--- config.mk ---
export PLATFORM = ihp-sg13g2
export DESIGN_NAME = hyperbus_arbiter
export DESIGN_NICKNAME = d
export VERILOG_FILES = /design/src/rtl/hyperbus_arbiter.sv
export SDC_FILE = /design/constraint.sdc
export NUM_CORES = 1
export LEC_CHECK = 0
export ABC_AREA = 1
export BUFFER_PORTS_ARGS = -buffer_cell sg13g2_buf_2
export CORE_ASPECT_RATIO = 1.2
export CORE_MARGIN = 24
export CORE_UTILIZATION = 50
export CTS_CLUSTER_DIAMETER = 50
export CTS_CLUSTER_SIZE = 8
export DETAILED_ROUTE_END_ITERATION = 10
export PLACE_DENSITY = 0.93
export SLEW_MARGIN = 20
export SYNTH_ARGS = -nofsm -noshare
export SYNTH_HDL_FRONTEND = slang
export SYNTH_SLANG_ARGS = --single-unit
--- constraint.sdc ---
create_clock -name hbus_clk -period 2 [get_ports hbus_clk]
set_input_delay 0 -clock hbus_clk [delete_from_list [all_inputs] [get_ports hbus_clk]]
set_output_delay 0 -clock hbus_clk [all_outputs]
set_load 0.01 [all_outputs]
--- src/rtl/hyperbus_arbiter.sv ---
// Round-robin arbiter sharing one Hyperbus native controller port between NPORTS requesters.
// Each grant covers a fixed BEATS-beat transaction; a watchdog aborts transfers that stall.
module hyperbus_arbiter #(
   parameter int unsigned NPORTS          = 2,
   parameter int unsigned HBUS_ADDR_WIDTH = 32,
   parameter int unsigned HBUS_DATA_WIDTH = 16,
   parameter int unsigned BEATS           = 2,
   parameter int unsigned TIMEOUT         = 1024
) (
   input  logic                                hbus_clk,
   input  logic                                hbus_rst,
   input  logic [NPORTS-1:0]                   req_rrq,
   input  logic [NPORTS-1:0]                   req_wrq,
   input  logic [NPORTS*HBUS_ADDR_WIDTH-1:0]   req_adr_i,
   input  logic [NPORTS*HBUS_DATA_WIDTH-1:0]   req_dat_i,
   output logic [HBUS_DATA_WIDTH-1:0]          req_dat_o,
   output logic [NPORTS-1:0]                   req_gnt,
   output logic [NPORTS-1:0]                   req_ready,
   output logic [NPORTS-1:0]                   req_valid,
   output logic [NPORTS-1:0]                   req_done,
   output logic [NPORTS-1:0]                   req_err,
   output logic [HBUS_ADDR_WIDTH-1:0]          hbus_adr_o,
   output logic [HBUS_DATA_WIDTH-1:0]          hbus_dat_o,
   input  logic [HBUS_DATA_WIDTH-1:0]          hbus_dat_i,
   output logic                                hbus_rrq,
   output logic                                hbus_wrq,
   input  logic                                hbus_ready,
   input  logic                                hbus_valid,
   input  logic                                hbus_busy
);

   localparam int unsigned AW = HBUS_ADDR_WIDTH;
   localparam int unsigned DW = HBUS_DATA_WIDTH;
   localparam int unsigned PW = (NPORTS > 1) ? $clog2(NPORTS) : 1;
   localparam int unsigned WW = $clog2(TIMEOUT) + 1;

   typedef enum logic [1:0] {StIdle, StXfer, StDrain} state_t;

   state_t          state;
   logic [PW-1:0]   ptr;
   logic [7:0]      cnt;
   logic [WW-1:0]   wdog;
   logic            is_read;
   logic            aborted;

   logic            any_req;
   logic            hi_found;
   logic [PW-1:0]   hi_idx;
   logic [PW-1:0]   lo_idx;
   logic [PW-1:0]   win;
   logic [NPORTS-1:0] win_oh;
   logic [AW-1:0]   sel_adr;
   logic            win_rd;
   logic            in_xfer;
   logic            beat;

   // Lowest requester above the pointer wins; otherwise wrap to the lowest requester overall.
   always_comb begin
      any_req  = |(req_rrq | req_wrq);
      hi_found = 1'b0;
      hi_idx   = '0;
      lo_idx   = '0;
      for (int p = int'(NPORTS) - 1; p >= 0; p--) begin
         if (req_rrq[p] || req_wrq[p]) begin
            lo_idx = PW'(p);
            if (p > int'(ptr)) begin
               hi_idx   = PW'(p);
               hi_found = 1'b1;
            end
         end
      end
      win = hi_found ? hi_idx : lo_idx;
   end

   always_comb begin
      win_oh  = '0;
      sel_adr = '0;
      win_rd  = 1'b0;
      for (int p = 0; p < int'(NPORTS); p++) begin
         if (win == PW'(p)) begin
            win_oh[p] = 1'b1;
            sel_adr   = req_adr_i[p*AW +: AW];
            win_rd    = req_rrq[p];
         end
      end
   end

   always_comb begin
      hbus_dat_o = '0;
      for (int p = 0; p < int'(NPORTS); p++) begin
         if (req_gnt[p]) begin
            hbus_dat_o = hbus_dat_o | req_dat_i[p*DW +: DW];
         end
      end
   end

   assign in_xfer   = (state == StXfer);
   assign beat      = in_xfer && (is_read ? hbus_valid : hbus_ready);
   assign req_dat_o = hbus_dat_i;
   assign req_valid = req_gnt & {NPORTS{hbus_valid & in_xfer & is_read}};
   assign req_ready = req_gnt & {NPORTS{hbus_ready & in_xfer & ~is_read}};

   always_ff @(posedge hbus_clk or posedge hbus_rst) begin
      if (hbus_rst) begin
         state      <= StIdle;
         ptr        <= PW'(NPORTS - 1);
         cnt        <= '0;
         wdog       <= '0;
         is_read    <= 1'b0;
         aborted    <= 1'b0;
         req_gnt    <= '0;
         req_done   <= '0;
         req_err    <= '0;
         hbus_rrq   <= 1'b0;
         hbus_wrq   <= 1'b0;
         hbus_adr_o <= '0;
      end else begin
         hbus_rrq <= 1'b0;
         hbus_wrq <= 1'b0;
         req_done <= '0;
         req_err  <= '0;
         case (state)
            StIdle: begin
               if (!hbus_busy && any_req) begin
                  state      <= StXfer;
                  req_gnt    <= win_oh;
                  hbus_adr_o <= sel_adr;
                  is_read    <= win_rd;
                  cnt        <= 8'(BEATS);
                  wdog       <= '0;
                  aborted    <= 1'b0;
                  ptr        <= win;
                  hbus_rrq   <= win_rd;
                  hbus_wrq   <= ~win_rd;
               end
            end
            StXfer: begin
               // A beat always wins over the watchdog, even on its final cycle.
               if (beat) begin
                  cnt  <= cnt - 8'd1;
                  wdog <= '0;
                  if (cnt == 8'd1) begin
                     state <= StDrain;
                  end
               end else if (wdog == WW'(TIMEOUT - 1)) begin
                  req_err <= req_gnt;
                  aborted <= 1'b1;
                  state   <= StDrain;
               end else begin
                  wdog <= wdog + WW'(1);
               end
            end
            StDrain: begin
               if (!hbus_busy) begin
                  req_done <= aborted ? '0 : req_gnt;
                  req_gnt  <= '0;
                  state    <= StIdle;
               end
            end
            default: state <= StIdle;
         endcase
      end
   end

endmodule

--- ihp-sg13g2_excerpts/config.mk ---
# Excerpt of ihp-sg13g2/config.mk
# The design's config.mk overrides what is set with ?=.
export DONT_USE_CELLS += \
sg13g2_lgcp_1 \
sg13g2_sighold \
sg13g2_slgcp_1 \
sg13g2_dfrbp_2
export IO_PLACER_V ?= Metal2
export IO_PLACER_H ?= Metal3
export MIN_ROUTING_LAYER    ?= Metal2
export MAX_ROUTING_LAYER    ?= Metal5
--- ihp-sg13g2_excerpts/tech.lef ---
# Excerpt of ihp-sg13g2/lef/sg13g2_tech.lef
LAYER Metal2
  TYPE ROUTING ;
  DIRECTION VERTICAL ;
  PITCH 0.48 ;
  WIDTH 0.20 ;
END Metal2
LAYER Metal3
  TYPE ROUTING ;
  DIRECTION HORIZONTAL ;
  PITCH 0.42 ;
  WIDTH 0.20 ;
END Metal3
LAYER Metal4
  TYPE ROUTING ;
  DIRECTION VERTICAL ;
  PITCH 0.48 ;
  WIDTH 0.20 ;
END Metal4
LAYER Metal5
  TYPE ROUTING ;
  DIRECTION HORIZONTAL ;
  PITCH 0.42 ;
  WIDTH 0.20 ;
END Metal5
# Excerpt of ihp-sg13g2/lef/sg13g2_stdcell.lef
SITE CoreSite
  CLASS CORE ;
  SIZE 0.48 BY 3.78 ;
END CoreSite
--- ihp-sg13g2_excerpts/setRC.tcl ---
# Excerpt of ihp-sg13g2/setRC.tcl
# Resistance in kohm and capacitance in pF, per um of wire. Final timing uses extracted values instead.
set_layer_rc -layer Metal2 -resistance 2.53519E-03 -capacitance 1.69121E-04
set_layer_rc -layer Metal3 -resistance 1.54329E-03 -capacitance 1.82832E-04
set_layer_rc -layer Metal4 -resistance 6.31424E-04 -capacitance 1.66454E-04
set_layer_rc -layer Metal5 -resistance 6.84051E-04 -capacitance 8.57431E-05
set_wire_rc -signal -resistance 2.07259E-03 -capacitance 1.73072E-04
set_wire_rc -clock -resistance 2.48603E-03 -capacitance 1.44812E-04
--- ihp-sg13g2_excerpts/cells.lib ---
/* Parts of the Liberty data used for synthesis and timing (excerpt, values as in the source). It
   holds, for a selection of cell families, the type with the most instances after synthesis (run
   1). It also covers part of the worst setup path after synthesis (run 1). Some of that path's arcs
   have their delay table, with only the index points near the path's slews and loads. Where several
   tables fit an arc's edges, the slowest sets its delay; tables that set no delay on this path are
   left out. The other tables are samples, cut to their first index points. Other cells, attributes
   and tables are omitted. */
/* ihp-sg13g2/lib/sg13g2_stdcell_typ_1p20V_25C.lib */
library (sg13g2_stdcell_typ_1p20V_25C) {
  delay_model : table_lookup;
  capacitive_load_unit (1,pf);
  leakage_power_unit : "1pW";
  time_unit : "1ns";
  voltage_unit : "1V";
  nom_temperature : 25;
  nom_voltage : 1.2;
  operating_conditions (sg13g2_stdcell_typ_1p20V_25C) {
    process : 1;
    temperature : 25;
    voltage : 1.2;
  }
  power_lut_template (POWER_7x7ds1) {
    variable_1 : input_transition_time;
    variable_2 : total_output_net_capacitance;
  }
  lu_table_template (TIMING_DELAY_7x7ds1) {
    variable_1 : input_net_transition;
    variable_2 : total_output_net_capacitance;
  }
  power_lut_template (passive_POWER_7x1ds1) {
    variable_1 : input_transition_time;
  }
  cell (sg13g2_a22oi_1) {
    area : 10.8486;
    cell_leakage_power : 138.865;
    pin (Y) {
      direction : "output";
      function : "!((A1*A2)+(B1*B2))";
    }
    pin (A1) {
      direction : "input";
      capacitance : 0.00310361;
    }
    pin (A2) {
      direction : "input";
      capacitance : 0.00309569;
    }
    pin (B1) {
      direction : "input";
      capacitance : 0.00303787;
    }
    pin (B2) {
      direction : "input";
      capacitance : 0.00301539;
    }
  }
  cell (sg13g2_dfrbpq_1) {
    area : 48.9888;
    cell_leakage_power : 510.516;
    pin (Q) {
      direction : "output";
      function : "IQ";
      timing () {
        related_pin : "CLK";
        timing_sense : non_unate;
        timing_type : rising_edge;
        cell_rise (TIMING_DELAY_7x7ds1) {
          index_1 ("0.0186, 0.0966");
          index_2 ("0.001, 0.0234, 0.039");
          values ( \
            "0.156312, 0.221556, 0.264872", \
            "0.193883, 0.259702, 0.303134" \
          );
        }
      }
    }
    pin (CLK) {
      direction : "input";
      capacitance : 0.00276968;
      internal_power () {
        rise_power (passive_POWER_7x1ds1) {
          index_1 ("0.0186, 0.0966");
          values ( \
            "0.0110468, 0.0106605" \
          );
        }
      }
    }
    pin (D) {
      direction : "input";
      capacitance : 0.00141962;
    }
    pin (RESET_B) {
      direction : "input";
      capacitance : 0.00508666;
    }
    ff (IQ,IQN) {
      clear : "RESET_B'";
      clocked_on : "CLK";
      next_state : "D";
    }
  }
  cell (sg13g2_inv_1) {
    area : 5.4432;
    cell_leakage_power : 63.0032;
    pin (Y) {
      direction : "output";
      function : "!(A)";
    }
    pin (A) {
      direction : "input";
      capacitance : 0.00286745;
    }
  }
  cell (sg13g2_inv_4) {
    area : 10.8864;
    pin (Y) {
      direction : "output";
      function : "!(A)";
      timing () {
        related_pin : "A";
        timing_sense : negative_unate;
        timing_type : combinational;
        cell_rise (TIMING_DELAY_7x7ds1) {
          index_1 ("0.0186, 0.0966");
          index_2 ("0.001, 0.0936");
          values ( \
            "0.01671, 0.0844096", \
            "0.031066, 0.126824" \
          );
        }
      }
    }
    pin (A) {
      direction : "input";
      capacitance : 0.0112211;
    }
  }
  cell (sg13g2_nand2_1) {
    area : 7.2576;
    cell_leakage_power : 81.2456;
    pin (Y) {
      direction : "output";
      function : "!(A*B)";
    }
    pin (A) {
      direction : "input";
      capacitance : 0.00288593;
    }
    pin (B) {
      direction : "input";
      capacitance : 0.00297812;
    }
  }
  cell (sg13g2_nand4_1) {
    area : 10.8864;
    pin (Y) {
      direction : "output";
      function : "!(A*B*C*D)";
      timing () {
        related_pin : "A";
        timing_sense : negative_unate;
        timing_type : combinational;
        cell_fall (TIMING_DELAY_7x7ds1) {
          index_1 ("0.0966, 0.174");
          index_2 ("0.001, 0.0234, 0.039");
          values ( \
            "0.0832838, 0.269501, 0.392465", \
            "0.101703, 0.302745, 0.426483" \
          );
        }
      }
    }
    pin (A) {
      direction : "input";
      capacitance : 0.00287103;
    }
    pin (B) {
      direction : "input";
      capacitance : 0.00301034;
    }
    pin (C) {
      direction : "input";
      capacitance : 0.00302907;
    }
    pin (D) {
      direction : "input";
      capacitance : 0.00299934;
    }
  }
  cell (sg13g2_nor2_2) {
    area : 10.8864;
    pin (Y) {
      direction : "output";
      function : "!(A+B)";
      timing () {
        related_pin : "B";
        timing_sense : negative_unate;
        timing_type : combinational;
        cell_fall (TIMING_DELAY_7x7ds1) {
          index_1 ("0.0186, 0.0966");
          index_2 ("0.0234, 0.039");
          values ( \
            "0.0476104, 0.0650549", \
            "0.0870498, 0.10944" \
          );
        }
      }
    }
    pin (A) {
      direction : "input";
      capacitance : 0.00580332;
    }
    pin (B) {
      direction : "input";
      capacitance : 0.00560432;
    }
  }
  cell (sg13g2_o21ai_1) {
    area : 9.072;
    cell_leakage_power : 126.64;
    pin (Y) {
      direction : "output";
      function : "!((A1+A2)*B1)";
      timing () {
        related_pin : "B1";
        timing_sense : negative_unate;
        timing_type : combinational;
        when : "(!A1 * A2)";
        cell_rise (TIMING_DELAY_7x7ds1) {
          index_1 ("0.0186, 0.0966");
          index_2 ("0.001, 0.0234, 0.039");
          values ( \
            "0.0262113, 0.103863, 0.156151", \
            "0.049992, 0.147256, 0.200681" \
          );
        }
      }
      internal_power () {
        related_pin : "B1";
        rise_power (POWER_7x7ds1) {
          index_1 ("0.0186, 0.0966");
          index_2 ("0.001, 0.0234, 0.039");
          values ( \
            "0.00172614, 0.00224959, 0.00224182", \
            "0.00156982, 0.00200902, 0.00204874" \
          );
        }
      }
    }
    pin (A1) {
      direction : "input";
      capacitance : 0.00337155;
    }
    pin (A2) {
      direction : "input";
      capacitance : 0.0033406;
    }
    pin (B1) {
      direction : "input";
      capacitance : 0.00320963;
    }
  }
}
# Use of the excerpt's cells after synthesis (run 1)
# synth_cell_usage
lib_cell	count	total_area_um2
inv_1	69	375.6
dfrbpq_1	64	3135.3
o21ai_1	62	562.5
nand2_1	60	435.5
a22oi_1	27	292.9
nor2_2	7	76.2
inv_4	1	10.9
nand4_1	1	10.9
types not in the excerpt (17)	94	831.0
total	385	5730.7

# Cell delays on the worst setup path before layout (run 1)
# OpenSTA, ideal clock, no wires.
# synth_launch
path_type	register to register
launch_clk_at_ns	0.0000
# synth_arcs
lib_cell	pins	edges	input_transition_ns	load_cap_pF	arc_delay_ns
dfrbpq_1	CLK->Q	rise->rise	0.0000	0.0179	0.1965
nand2_2	A->Y	rise->fall	0.0820	0.0111	0.0706
nor3_2	C->Y	fall->rise	0.0554	0.0162	0.1268
nand4_1	A->Y	rise->fall	0.1397	0.0142	0.2081
nor3_2	C->Y	fall->rise	0.1991	0.0089	0.1279
nand3_1	A->Y	rise->fall	0.1170	0.0083	0.1235
nor2_2	B->Y	fall->rise	0.1056	0.0087	0.0815
nor2_2	B->Y	rise->fall	0.0679	0.0330	0.0852
inv_4	A->Y	fall->rise	0.0679	0.0088	0.0330
nand2_1	A->Y	rise->fall	0.0256	0.0031	0.0412
o21ai_1	B1->Y	fall->rise	0.0373	0.0014	0.0334
# synth_capture
arrival_ns	1.1276
required_ns	1.8709
slack_ns	0.7432

==> results of run 1 <==
-- worst register-to-register path, stage by stage (launching register included) --
cell           delay (ps)
dfrbpq_1              210
inv_1                  70
nand2_2                80
inv_1                 100
nor2_2                160
inv_2                 110
nor2_2                110
buf_1                 120
buf_1                 120
buf_1                 210
a22oi_1               150
o21ai_1                70
dlygate4sd3_1         390
-- placed cells by master, fill, tap and decap left out, drive strengths merged --
master / count
a21oi: 13
a22oi: 27
and2: 1
buf: 217
dfrbpq: 64
dlygate4sd3: 68
inv: 73
nand2: 63
nand2b: 1
nand3: 16
nand3b: 2
nand4: 1
nor2: 16
nor2b: 2
nor3: 9
nor4: 3
o21ai: 62
or2: 2
xnor2: 2
-- metal layers --
layer | up-vias | global-route usage (%) | part of all wire [%]
Metal1 | 1810 | - | -
Metal4 | 16 | 2.645 | 14
Metal3 | 374 | 17.57 | 42
Metal5 | - | 0 | 0.26
Metal2 | 1995 | 30.72 | 44
-- sequential cells by signal (all words and copies together) (netlist names) --
name	flops
ptr	1
req_done	2
state	2
aborted	1
hbus_rrq	1
req_gnt	2
hbus_adr_o	32
req_err	2
hbus_wrq	1
is_read	1
cnt	8
wdog	11
-- worst min-delay path by stage --
| stage | startpoint | to | slack (ps) | depth (start not counted) |
|---|---|---|---|---|
| final | hbus_dat_i[8] | req_dat_o[8] | 0.008 | 0 |
| after global routing | hbus_dat_i[2] | req_dat_o[2] | 0.08 | 0 |
| after CTS | hbus_dat_i[2] | req_dat_o[2] | 0.04 | 0 |
| after detailed placement | hbus_dat_i[2] | req_dat_o[2] | 0.04 | 0 |
| after global placement | hbus_dat_i[2] | req_dat_o[2] | 0.04 | 0 |
| after floorplan | hbus_dat_i[0] | req_dat_o[0] | 70 | 1 |
-- power by group through the flow --
stage | clock, mW | sequential, mW | combinational, mW
after detailed placement | 0 | 2.55 | 1.51
final | 0.996 | 2.60 | 2.32
after global routing | 1.06 | 2.62 | 2.48
after floorplan | 0 | 2.58 | 0.785
after global placement | 0 | 2.54 | 1.46
after CTS | 0.949 | 2.54 | 2.05
-- through the flow --
step           hold slack (ps)  area, um2  power (mW)
4_1_cts                0.04008       8713       5.540
3_3_place_gp           0.04008       7210       3.999
5_1_grt                0.07543       8789       6.159
3_5_place_dp           0.04008       7210       4.065
6_report              0.008265       8789       5.914
2_1_floorplan            66.92       5732       3.365
-- cell type report --
class,instances,area (um2),share of cell area [%]
multi-input cells,220,1983,22.56
inverters,73,410.1,4.666
clock buffers,17,391.9,4.459
repair buffers,268,2869,32.64
flip-flops and latches,64,3135,35.67
-- kinds of logic after synthesis --
group,count (synthesis),synth area share (%)
buf+inv,101,10.70
simple gates,116,17.00
xor+xnor,2,0.5066
compound gates,102,17.08
flops,64,54.71
-- timing repair --
action	CTS	global route
endpoints found under the hold margin	38	0
endpoints found under the setup margin	0	25
resized for setup	0	5
hold buffers	68	0
setup buffers	0	9
==> metrics.md, run 1 <==
| Metric | Value |
|---|---|
| Status | finished with violations |
| Failing checks | max-fanout violations, negative setup slack |
| Tmin final | 2054 ps |
| Switching Power | 1.814 mW |
| Critical Path Max Stage Delay | 390 ps |
| PortBufs | 164 |
| Max H-tree Level | 4 |
| Synthesized netlist cell count | 385 |
| Crit path DAT | 2270 ps |
| Fin Setup TNS | -54.49 ps |
| Max-Cap Viols | 0 |
| Reg2reg start | state[1] |
| Int Power | 4.100 mW |
| Core footprint | 11,050 um2 |
| Iteration count of the initial detailed-routing pass | 5 |
| Vias per cell | 6.534 |
| Max-fanout violation count | 1 |
| Largest net degree at the start of global routing | 17 |
| All-Layer GR Usage | 12.19% |
| Lkg Pwr | 239.3 nW |
| Cell with the most instances after synthesis | inv_1 |
| Hold crit path type | input port to primary output |
| Clk pwr share | 16.8% |
| Critical Path Start | req_rrq[0] |
| R2R cell count | 12 |
| Synth Warn # | 1 |
| Global-route wire length before repair | 31.18 mm |
| Setup ws final | -54.33 ps |
| Routed via count | 4,195 |
| Fillers | 365 |
| Final clock skew | 7.673 ps |
| Worst-margin pin slew | 271.0 ps |
| Cells after DPL | 548 |
| Top-Level Pins | 197 |
| Post-Place Worst Slack | 534.2 ps |
| Crit path required time | 2210 ps |
| Vias in the first global route | 3,961 |
| Synthesized cell area | 5732 um2 |
| Metal4 wire length | 3.218 mm |
| Crit end category | flip-flop |
| Peak supply drop | 6.122 mV |
| Slew Limit Headroom | 89.19% |
| Initial core utilization | 51.87% |
| Post-synth top area cell | dfrbpq_1 |
| Clk buf depth | 2 |
| Die H | 165.3 um |
| WL/cell | 36.01 um |
| Power per Cell Area | 672.9 nW/um2 |
| Crit Path Class | input port to flip-flop |
| CP Max Fanout | 8 |
| Max Fclk | 486.8 MHz |
| Final non-filler cell total | 642 |
| TritonCTS clock tree | done |
| Crit path buf inv count | 7 |
| Final period utilization | 102.7% |
| Synth cell count leaders | inv_1 (69), dfrbpq_1 (64), o21ai_1 (62) |
| Mean post-synth cell area | 14.89 um2 |
| Critical path depth | 15 |
| Yosys cell types | 25 |
| Clock sink count | 64 |
| Remaining DRCs | 0 |
| Share of cells above drive strength 1 | 31.78% |
| Switching share of power | 30.68% |
| Layout area overhead | 53.34% |
| Crit-path cells | dlygate4sd3_1 -> buf_2 -> or2_1 -> o21ai_1 -> nand2_1 -> nand2_2 -> nor2_2 -> inv_2 -> nor2_2 -> buf_1 -> buf_1 -> buf_1 -> a22oi_1 -> o21ai_1 -> dlygate4sd3_1 |
| WL Metal2 | 10.22 mm |
| Seq cells post-synth | 64 |
| Slowest CP cell | dlygate4sd3_1 |
| Die ar. | 24,090 um2 |
| Skew-Pair Late Insertion Delay | 330 ps |
| Die W | 145.7 um |
| Sequential share of the synthesized area | 54.71% |
| Most used cell along the critical path | buf_1 |
| Final design utilization | 79.54% |
| Synthesized net count | 506 |
| CP delay by family, top | buffers and inverters |
| Yosys top cell area share | 54.71% |
| Antenna Violating Nets Remaining | 0 |
| Setup violators final | 2 |
| Initial DRC Count | 550 |
| CP endpoint | hbus_adr_o[8] |
| Max Slew Vio Count | 0 |
| Initial antenna violation count | 0 |
| Grt ovf | 0 |
| Rows | 30 |
| Most area-consuming cells after synthesis | dfrbpq_1 (55%), o21ai_1 (9.8%), nand2_1 (7.6%) |
| # diodes | 0 |
| Seq pwr share | 44.0% |
| Gate power share | 39.2% |
| Clock slew at reported path FFs | 30 ps |
| Hold Violations, Final | 0 |
| Root buffer cell | buf_4 |
| Total wire length | 23.12 mm |
| CTS buffer count | 17 |
| # Taps | 0 |
| RR Endpoint | hbus_adr_o[8] |
| Primary FF master, synth | dfrbpq_1 |
| R2R Setup Slk | -30 ps |
| HPWL Detailed | 12.94 mm |
| Final GP Congestion | 0.6418 |
| Metal3 WL | 9.614 mm |
| Final net count | 765 |
| Worst setup SP type | input port |
Note: power is estimated with default switching activity, not from simulation.
==> inputs of run 2 (changes only) <==
--- a/config.mk
+++ b/config.mk
@@ -8,7 +8,7 @@
 export ABC_AREA = 1
 export BUFFER_PORTS_ARGS = -buffer_cell sg13g2_buf_2
 export CORE_ASPECT_RATIO = 1.2
-export CORE_MARGIN = 24
+export CORE_MARGIN = 22
 export CORE_UTILIZATION = 50
 export CTS_CLUSTER_DIAMETER = 50
 export CTS_CLUSTER_SIZE = 8
==> run 2 against run 1 <==
The flow finishes with violations (max-fanout violations). Combinational power about the same. Clock power decreased by 3.7%. Final area decreased by 0.39%. Via count about the same. Flip-flop and latch count unchanged. Critical path depth decreased by 2. Non-clock buffer count decreased by 3. First-iteration DRC count decreased by 15%. Global-route usage increased by 0.56 points. Critical path type unchanged. Critical endpoint is now hbus_adr_o[6]. Largest power group unchanged.
==> metrics.md, run 2 (synthesis results as in run 1) <==
| Metric | Value |
|---|---|
| Status | finished with violations |
| Failing checks | max-fanout violations |
| All-Layer GR Usage | 12.75% |
| Crit path required time | 2200 ps |
| Hold crit path type | input port to primary output |
| Clk buf depth | 2 |
| Hold Violations, Final | 0 |
| # diodes | 0 |
| Placed cell areas | 7210 um2 |
| CP Max Fanout | 8 |
| Initial core utilization | 51.87% |
| Fin Setup TNS | 0 ps |
| Iteration count of the initial detailed-routing pass | 4 |
| Max H-tree Level | 4 |
| Crit path DAT | 2140 ps |
| Vias per cell | 6.559 |
| Root buffer cell | buf_4 |
| HPWL Detailed | 12.91 mm |
| Final instance area | 8754 um2 |
| Multi-input logic area | 1983 um2 |
| Most frequent cells in the layout | buf_2 (168), inv_1 (69), dlygate4sd3_1 (67) |
| Initial DRC Count | 467 |
| Remaining DRCs | 0 |
| Crit-path cells | dlygate4sd3_1 -> buf_2 -> or2_1 -> o21ai_1 -> nand2_1 -> nand2_2 -> nor2_2 -> inv_2 -> buf_2 -> buf_2 -> a22oi_1 -> o21ai_1 -> dlygate4sd3_1 |
| Slew Limit Headroom | 89.33% |
| Die ar. | 22,860 um2 |
| Core footprint | 11,050 um2 |
| Setup violators final | 0 |
| Top-Level Pins | 197 |
| Final period utilization | 96.77% |
| Die W | 141.7 um |
| Share of cells above drive strength 1 | 31.61% |
| Worst-margin pin slew | 267.5 ps |
| Final net count | 762 |
| Register area | 3135 um2 |
| Max Fclk | 516.7 MHz |
| PortBufs | 164 |
| Fillers | 369 |
| Global-route wire length before repair | 31.07 mm |
| Max Slew Vio Count | 0 |
| Grt ovf | 0 |
| Clock sink count | 64 |
| Die H | 161.3 um |
| RSZ-0062 raised after global routing | no |
| Most used cell along the critical path | buf_2 |
| WL/cell | 34.59 um |
| Max-Cap Viols | 0 |
| Lkg Pwr | 241.0 nW |
| Final GP Congestion | 0.6187 |
| Rows | 30 |
| Top reg by flops | hbus_adr_o |
| Skew-Pair Late Insertion Delay | 330 ps |
| Largest net degree at the start of global routing | 17 |
| Worst setup SP type | input port |
| Max-fanout violation count | 1 |
| Layout area overhead | 52.74% |
| Crit end category | flip-flop |
| CTS buffer count | 17 |
| # Taps | 0 |
| TritonCTS clock tree | done |
| Peak supply drop | 5.782 mV |
| Slowest CP cell | dlygate4sd3_1 |
| Commonest non-fill, non-tap cell in the layout | buf_2 |
| Critical Path Max Stage Delay | 440 ps |
| Power per Cell Area | 667.4 nW/um2 |
| Top Registers | hbus_adr_o x32, wdog x11, cnt x8 |
| Routed via count | 4,191 |
| Crit Path Class | input port to flip-flop |
| Antenna Violating Nets Remaining | 0 |
| Total wire length | 22.10 mm |
| R2R Setup Slk | 130 ps |
| Vias in the first global route | 3,973 |
| Clock slew at reported path FFs | 30 ps |
| Max reg flops | 32 |
| Initial antenna violation count | 0 |
| Final clock skew | 3.478 ps |
| Tmin final | 1935 ps |
==> run 2: changes by cell type in the layout (fill, tap and decap cells not counted) <==
cell           previous run  this run
buf_1                    31        30
buf_2                   169       168
dlygate4sd3_1            68        67
inv_1                    68        69
inv_2                     4         3
==> run 2: layout make-up <==
class | instances | share of cell area [%]
Clock buffer | 17 | 4.477
Inverter | 73 | 4.663
Multi-Input combinational cell | 220 | 22.65
Sequential cell | 64 | 35.81
Timing Repair Buffer | 265 | 32.39
==> run 2: path summary, 6_finish.rpt <==
path | startpoint | end | cells after the start
max | req_rrq[0] | hbus_adr_o[6] | 13
min | hbus_dat_i[0] | req_dat_o[0] | 0
max reg2reg | state[1] | hbus_adr_o[6] | 10
min reg2reg | aborted | req_done[0] | 1
max in group asynchronous | hbus_rst | state[1] | 5
min in group asynchronous | hbus_rst | hbus_adr_o[12] | 3
==> run 2: through the flow <==
step                      utilization, %  setup WS (ps)  cells  hold WS, ps  total power, mW
after floorplan                        -          671.2    385        66.92            3.365
after global routing               79.23          33.40    639      0.07775            6.055
final                              79.23          64.58    639     0.008265            5.843
after detailed placement           65.25          483.5    548      0.04008            4.067
after CTS                          78.70          50.31    632      0.04008            5.542
after global placement             65.25          594.5    548      0.04008            3.994
==> run 2: what timing repair did <==
action	in CTS	in global routing
setup buffers	0	7
endpoints found under the setup margin	0	20
hold buffers	67	0
hold endpoints to repair	37	0
resized for setup	0	4
==> run 2: per-layer routing <==
metal | global-route usage (%) | wire, um | vias to the layer above
Metal1 | - | - | 1803
Metal4 | 3.688 | 3538 | 5
Metal2 | 31.31 | 9584 | 1958
Metal5 | 0 | 34 | -
Metal3 | 17.98 | 8946 | 425
==> run 2: report_power, final <==
part | internal [mW] | switching, mW
Combinational | 1.12 | 1.18
Sequential | 2.37 | 0.213
Clock | 0.602 | 0.358
==> run 2: critical path, delay by kind of cell <==
kind,cells,cell delay [ps]
buffers and inverters,6,1340
AO/OA/AOI/OAI,3,350
AND/OR/NAND/NOR,4,440
==> inputs of run 3 (changes only) <==
--- a/config.mk
+++ b/config.mk
@@ -5,11 +5,11 @@
 export SDC_FILE = /design/constraint.sdc
 export NUM_CORES = 1
 export LEC_CHECK = 0
-export ABC_AREA = 1
+export ABC_AREA = 0
 export BUFFER_PORTS_ARGS = -buffer_cell sg13g2_buf_2
 export CORE_ASPECT_RATIO = 1.2
 export CORE_MARGIN = 22
-export CORE_UTILIZATION = 50
+export CORE_UTILIZATION = 51
 export CTS_CLUSTER_DIAMETER = 50
 export CTS_CLUSTER_SIZE = 8
 export DETAILED_ROUTE_END_ITERATION = 10
==> run 3 against run 2 <==
The flow still finishes with violations (max-fanout violations). Synthesized cell count down 12%. Sequential share of layout area down 1.7 points. Final area increased by 5.0%. Final cell count shrank 8.1%. Combinational power down 18%. Critical path depth is 8 lower. Via count decreased by 11%. First-iteration DRC count fell by 45%. Wire length down 13%. Non-clock buffer count grew 2. Clock power is 2% lower. Utilization decreased by 1.0 points. Critical path type is now flip-flop to flip-flop.
==> metrics.md, run 3 <==
| Metric | Value |
|---|---|
| Max Slew Vio Count | 0 |
| Worst hold margin | 0.007871 ps |
| Mean post-synth cell area | 18.33 um2 |
| HPWL Detailed | 12.42 mm |
| Post-synth top area cell | dfrbpq_1 |
| Power per Cell Area | 590.0 nW/um2 |
| Final instance area | 9194 um2 |
| Failing checks | max-fanout violations |
| Switching share of power | 26.55% |
| Slowest CP cell | o21ai_1 |
| Share of cells above drive strength 1 | 31.69% |
| Most area-consuming cells after synthesis | dfrbpq_1 (51%), mux2_1 (20%), a22oi_1 (3.9%) |
| PortBufs | 164 |
| # Taps | 0 |
| Int Power | 3.983 mW |
| Hold crit path type | input port to primary output |
| Cell with the most instances after synthesis | mux2_1 |
| Commonest non-fill, non-tap cell in the layout | buf_2 |
| Die H | 164.6 um |
| RSZ-0062 raised after global routing | no |
| Global-route wire length before repair | 28.29 mm |
| Vias per cell | 6.351 |
| Die ar. | 23,770 um2 |
| Crit path DAT | 1980 ps |
| Placed cell areas | 7642 um2 |
| Gate power share | 34.9% |
| Worst-case hold path end point | req_dat_o[5] |
| Worst-margin pin slew | 476.6 ps |
| Most frequent cells in the layout | buf_2 (165), dlygate4sd3_1 (71), mux2_1 (69) |
| CP delay by family, top | buffers and inverters |
| Sequential share of the synthesized area | 50.76% |
| Synthesized cell area | 6178 um2 |
| WL/cell | 32.77 um |
| Yosys cell types | 26 |
| Critical Path Max Stage Delay | 400 ps |
| Fin Setup TNS | 0 ps |
| Initial core utilization | 52.55% |
| CTS buffer count | 17 |
| Final period utilization | 88.57% |
| Synth cell count leaders | mux2_1 (69), dfrbpq_1 (64), inv_1 (27) |
| Die W | 144.5 um |
| Synthesized net count | 458 |
| Slew Limit Headroom | 80.99% |
| Layout area overhead | 48.81% |
| Hold depth | 0 |
| Largest net degree at the start of global routing | 17 |
| Top Registers | hbus_adr_o x32, wdog x11, cnt x8 |
| Clk pwr share | 17.4% |
| Final GP Congestion | 0.5994 |
| Hold path start | hbus_dat_i[5] |
| Max Fclk | 564.5 MHz |
| Routed via count | 3,728 |
| Status | finished with violations |
| RR Endpoint | hbus_adr_o[10] |
| Clk buf depth | 2 |
| Top reg by flops | hbus_adr_o |
| Primary FF master, synth | dfrbpq_1 |
| Max-fanout violation count | 1 |
| TritonCTS clock tree | done |
| Crit path buf inv count | 2 |
| # diodes | 0 |
| Remaining DRCs | 0 |
| Skew-Pair Late Insertion Delay | 330 ps |
| Grt ovf | 0 |
| Max-Cap Viols | 0 |
| Crit path required time | 2210 ps |
| Seq cells post-synth | 64 |
| Setup ws final | 228.6 ps |
| Synthesized netlist cell count | 337 |
| Antenna Violating Nets Remaining | 0 |
| Vias in the first global route | 3,556 |
| Crit Path Class | flip-flop to flip-flop |
| Clock sink count | 64 |
| Rows | 31 |
| Tmin final | 1771 ps |
| Peak supply drop | 12.71 mV |
| Switching Power | 1.440 mW |
| Max reg flops | 32 |
| Worst setup SP type | flip-flop |
| Root buffer cell | buf_4 |
| CP Max Fanout | 8 |
| Most used cell along the critical path | mux2_1 |
| Post-CTS Repair Setup Buffers | 0 |
| Post-Place Worst Slack | 664.4 ps |
| Setup violators final | 0 |
| Initial antenna violation count | 0 |
| Synth Warn # | 1 |
| Initial DRC Count | 257 |
| Final net count | 710 |
| Top-Level Pins | 197 |
| Fillers | 381 |
| Lkg Pwr | 263.9 nW |
| Max H-tree Level | 4 |
| Yosys top cell area share | 50.76% |
| Crit end category | flip-flop |
| Core footprint | 11,760 um2 |
| Crit-path cells | o21ai_1 -> buf_1 -> mux2_1 -> dlygate4sd3_1 -> mux2_1 |
| R2R cell count | 5 |
| Clock slew at reported path FFs | 30 ps |
| Register area | 3135 um2 |
| Reg2reg start | ptr |
| Multi-input logic area | 2631 um2 |
| Final clock skew | 6.934 ps |
| R2R Setup Slk | 230 ps |
| Seq pwr share | 47.7% |
| Total wire length | 19.24 mm |
| Iteration count of the initial detailed-routing pass | 5 |
| Hold Violations, Final | 0 |
| All-Layer GR Usage | 11.15% |
==> run 3: cell families after synthesis <==
| family | Yosys count | synth area share (%) |
|---|---|---|
| buffers and inverters | 61 | 6.668 |
| DFF | 64 | 50.76 |
| muxes | 69 | 20.27 |
| and+or+nand+nor | 81 | 12.40 |
| AOI/OAI and AO/OA | 62 | 9.914 |
==> run 3: power by group through the flow <==
stage	Sequential, mW	Clock (mW)	Combinational, mW
2_1_floorplan	2.59	0	0.897
3_3_place_gp	2.55	0	1.53
3_5_place_dp	2.57	0	1.59
4_1_cts	2.55	0.947	1.80
5_1_grt	2.62	1.01	2.02
6_report	2.59	0.944	1.89
==> run 3: worst max path at each step <==
stage | startpoint | cells past startpoint | to
finish | ptr | 5 | hbus_adr_o[10]
global route | ptr | 5 | hbus_adr_o[10]
CTS | ptr | 5 | hbus_adr_o[10]
detailed placement | state[0] | 5 | hbus_adr_o[15]
global placement | state[0] | 5 | hbus_adr_o[16]
floorplan | hbus_rst | 1 | aborted
==> run 3: metrics by stage <==
stage               util [%]  power, mW  cells
floorplan                  -      3.486    337
global placement       65.01      4.078    499
detailed placement     65.01      4.157    499
CTS                    78.21      5.305    587
global route           78.21      5.649    587
finish                 78.21      5.424    587
==> run 3: worst register-to-register path: stages (launching register included) <==
cell and delay (ps):
dfrbpq_1 200, o21ai_1 400, buf_1 320, mux2_1 210, dlygate4sd3_1 400, mux2_1 120
==> run 3: cell type report <==
class                   instances  share of cell area (%)
multi-input cells             212                   28.62
clock buffers                  17                   4.263
repair buffers                267                   31.42
flip-flops and latches         64                   34.10
inverters                      27                   1.599
==> run 3: what timing repair did <==
action / 4_1_cts / 5_1_grt
endpoints found under the setup margin: 0 / 0
gates resized for setup: 0 / 0
hold buffers: 71 / 0
hold endpoints to repair: 40 / 0
==> run 3: metal layers <==
metal / vias to the layer above / routed length (um) / GRT usage (%)
Metal5: - / 36 / 0
Metal1: 1731 / - / -
Metal3: 220 / 6758 / 13.53
Metal4: 7 / 1453 / 1.067
Metal2: 1770 / 10990 / 33.13
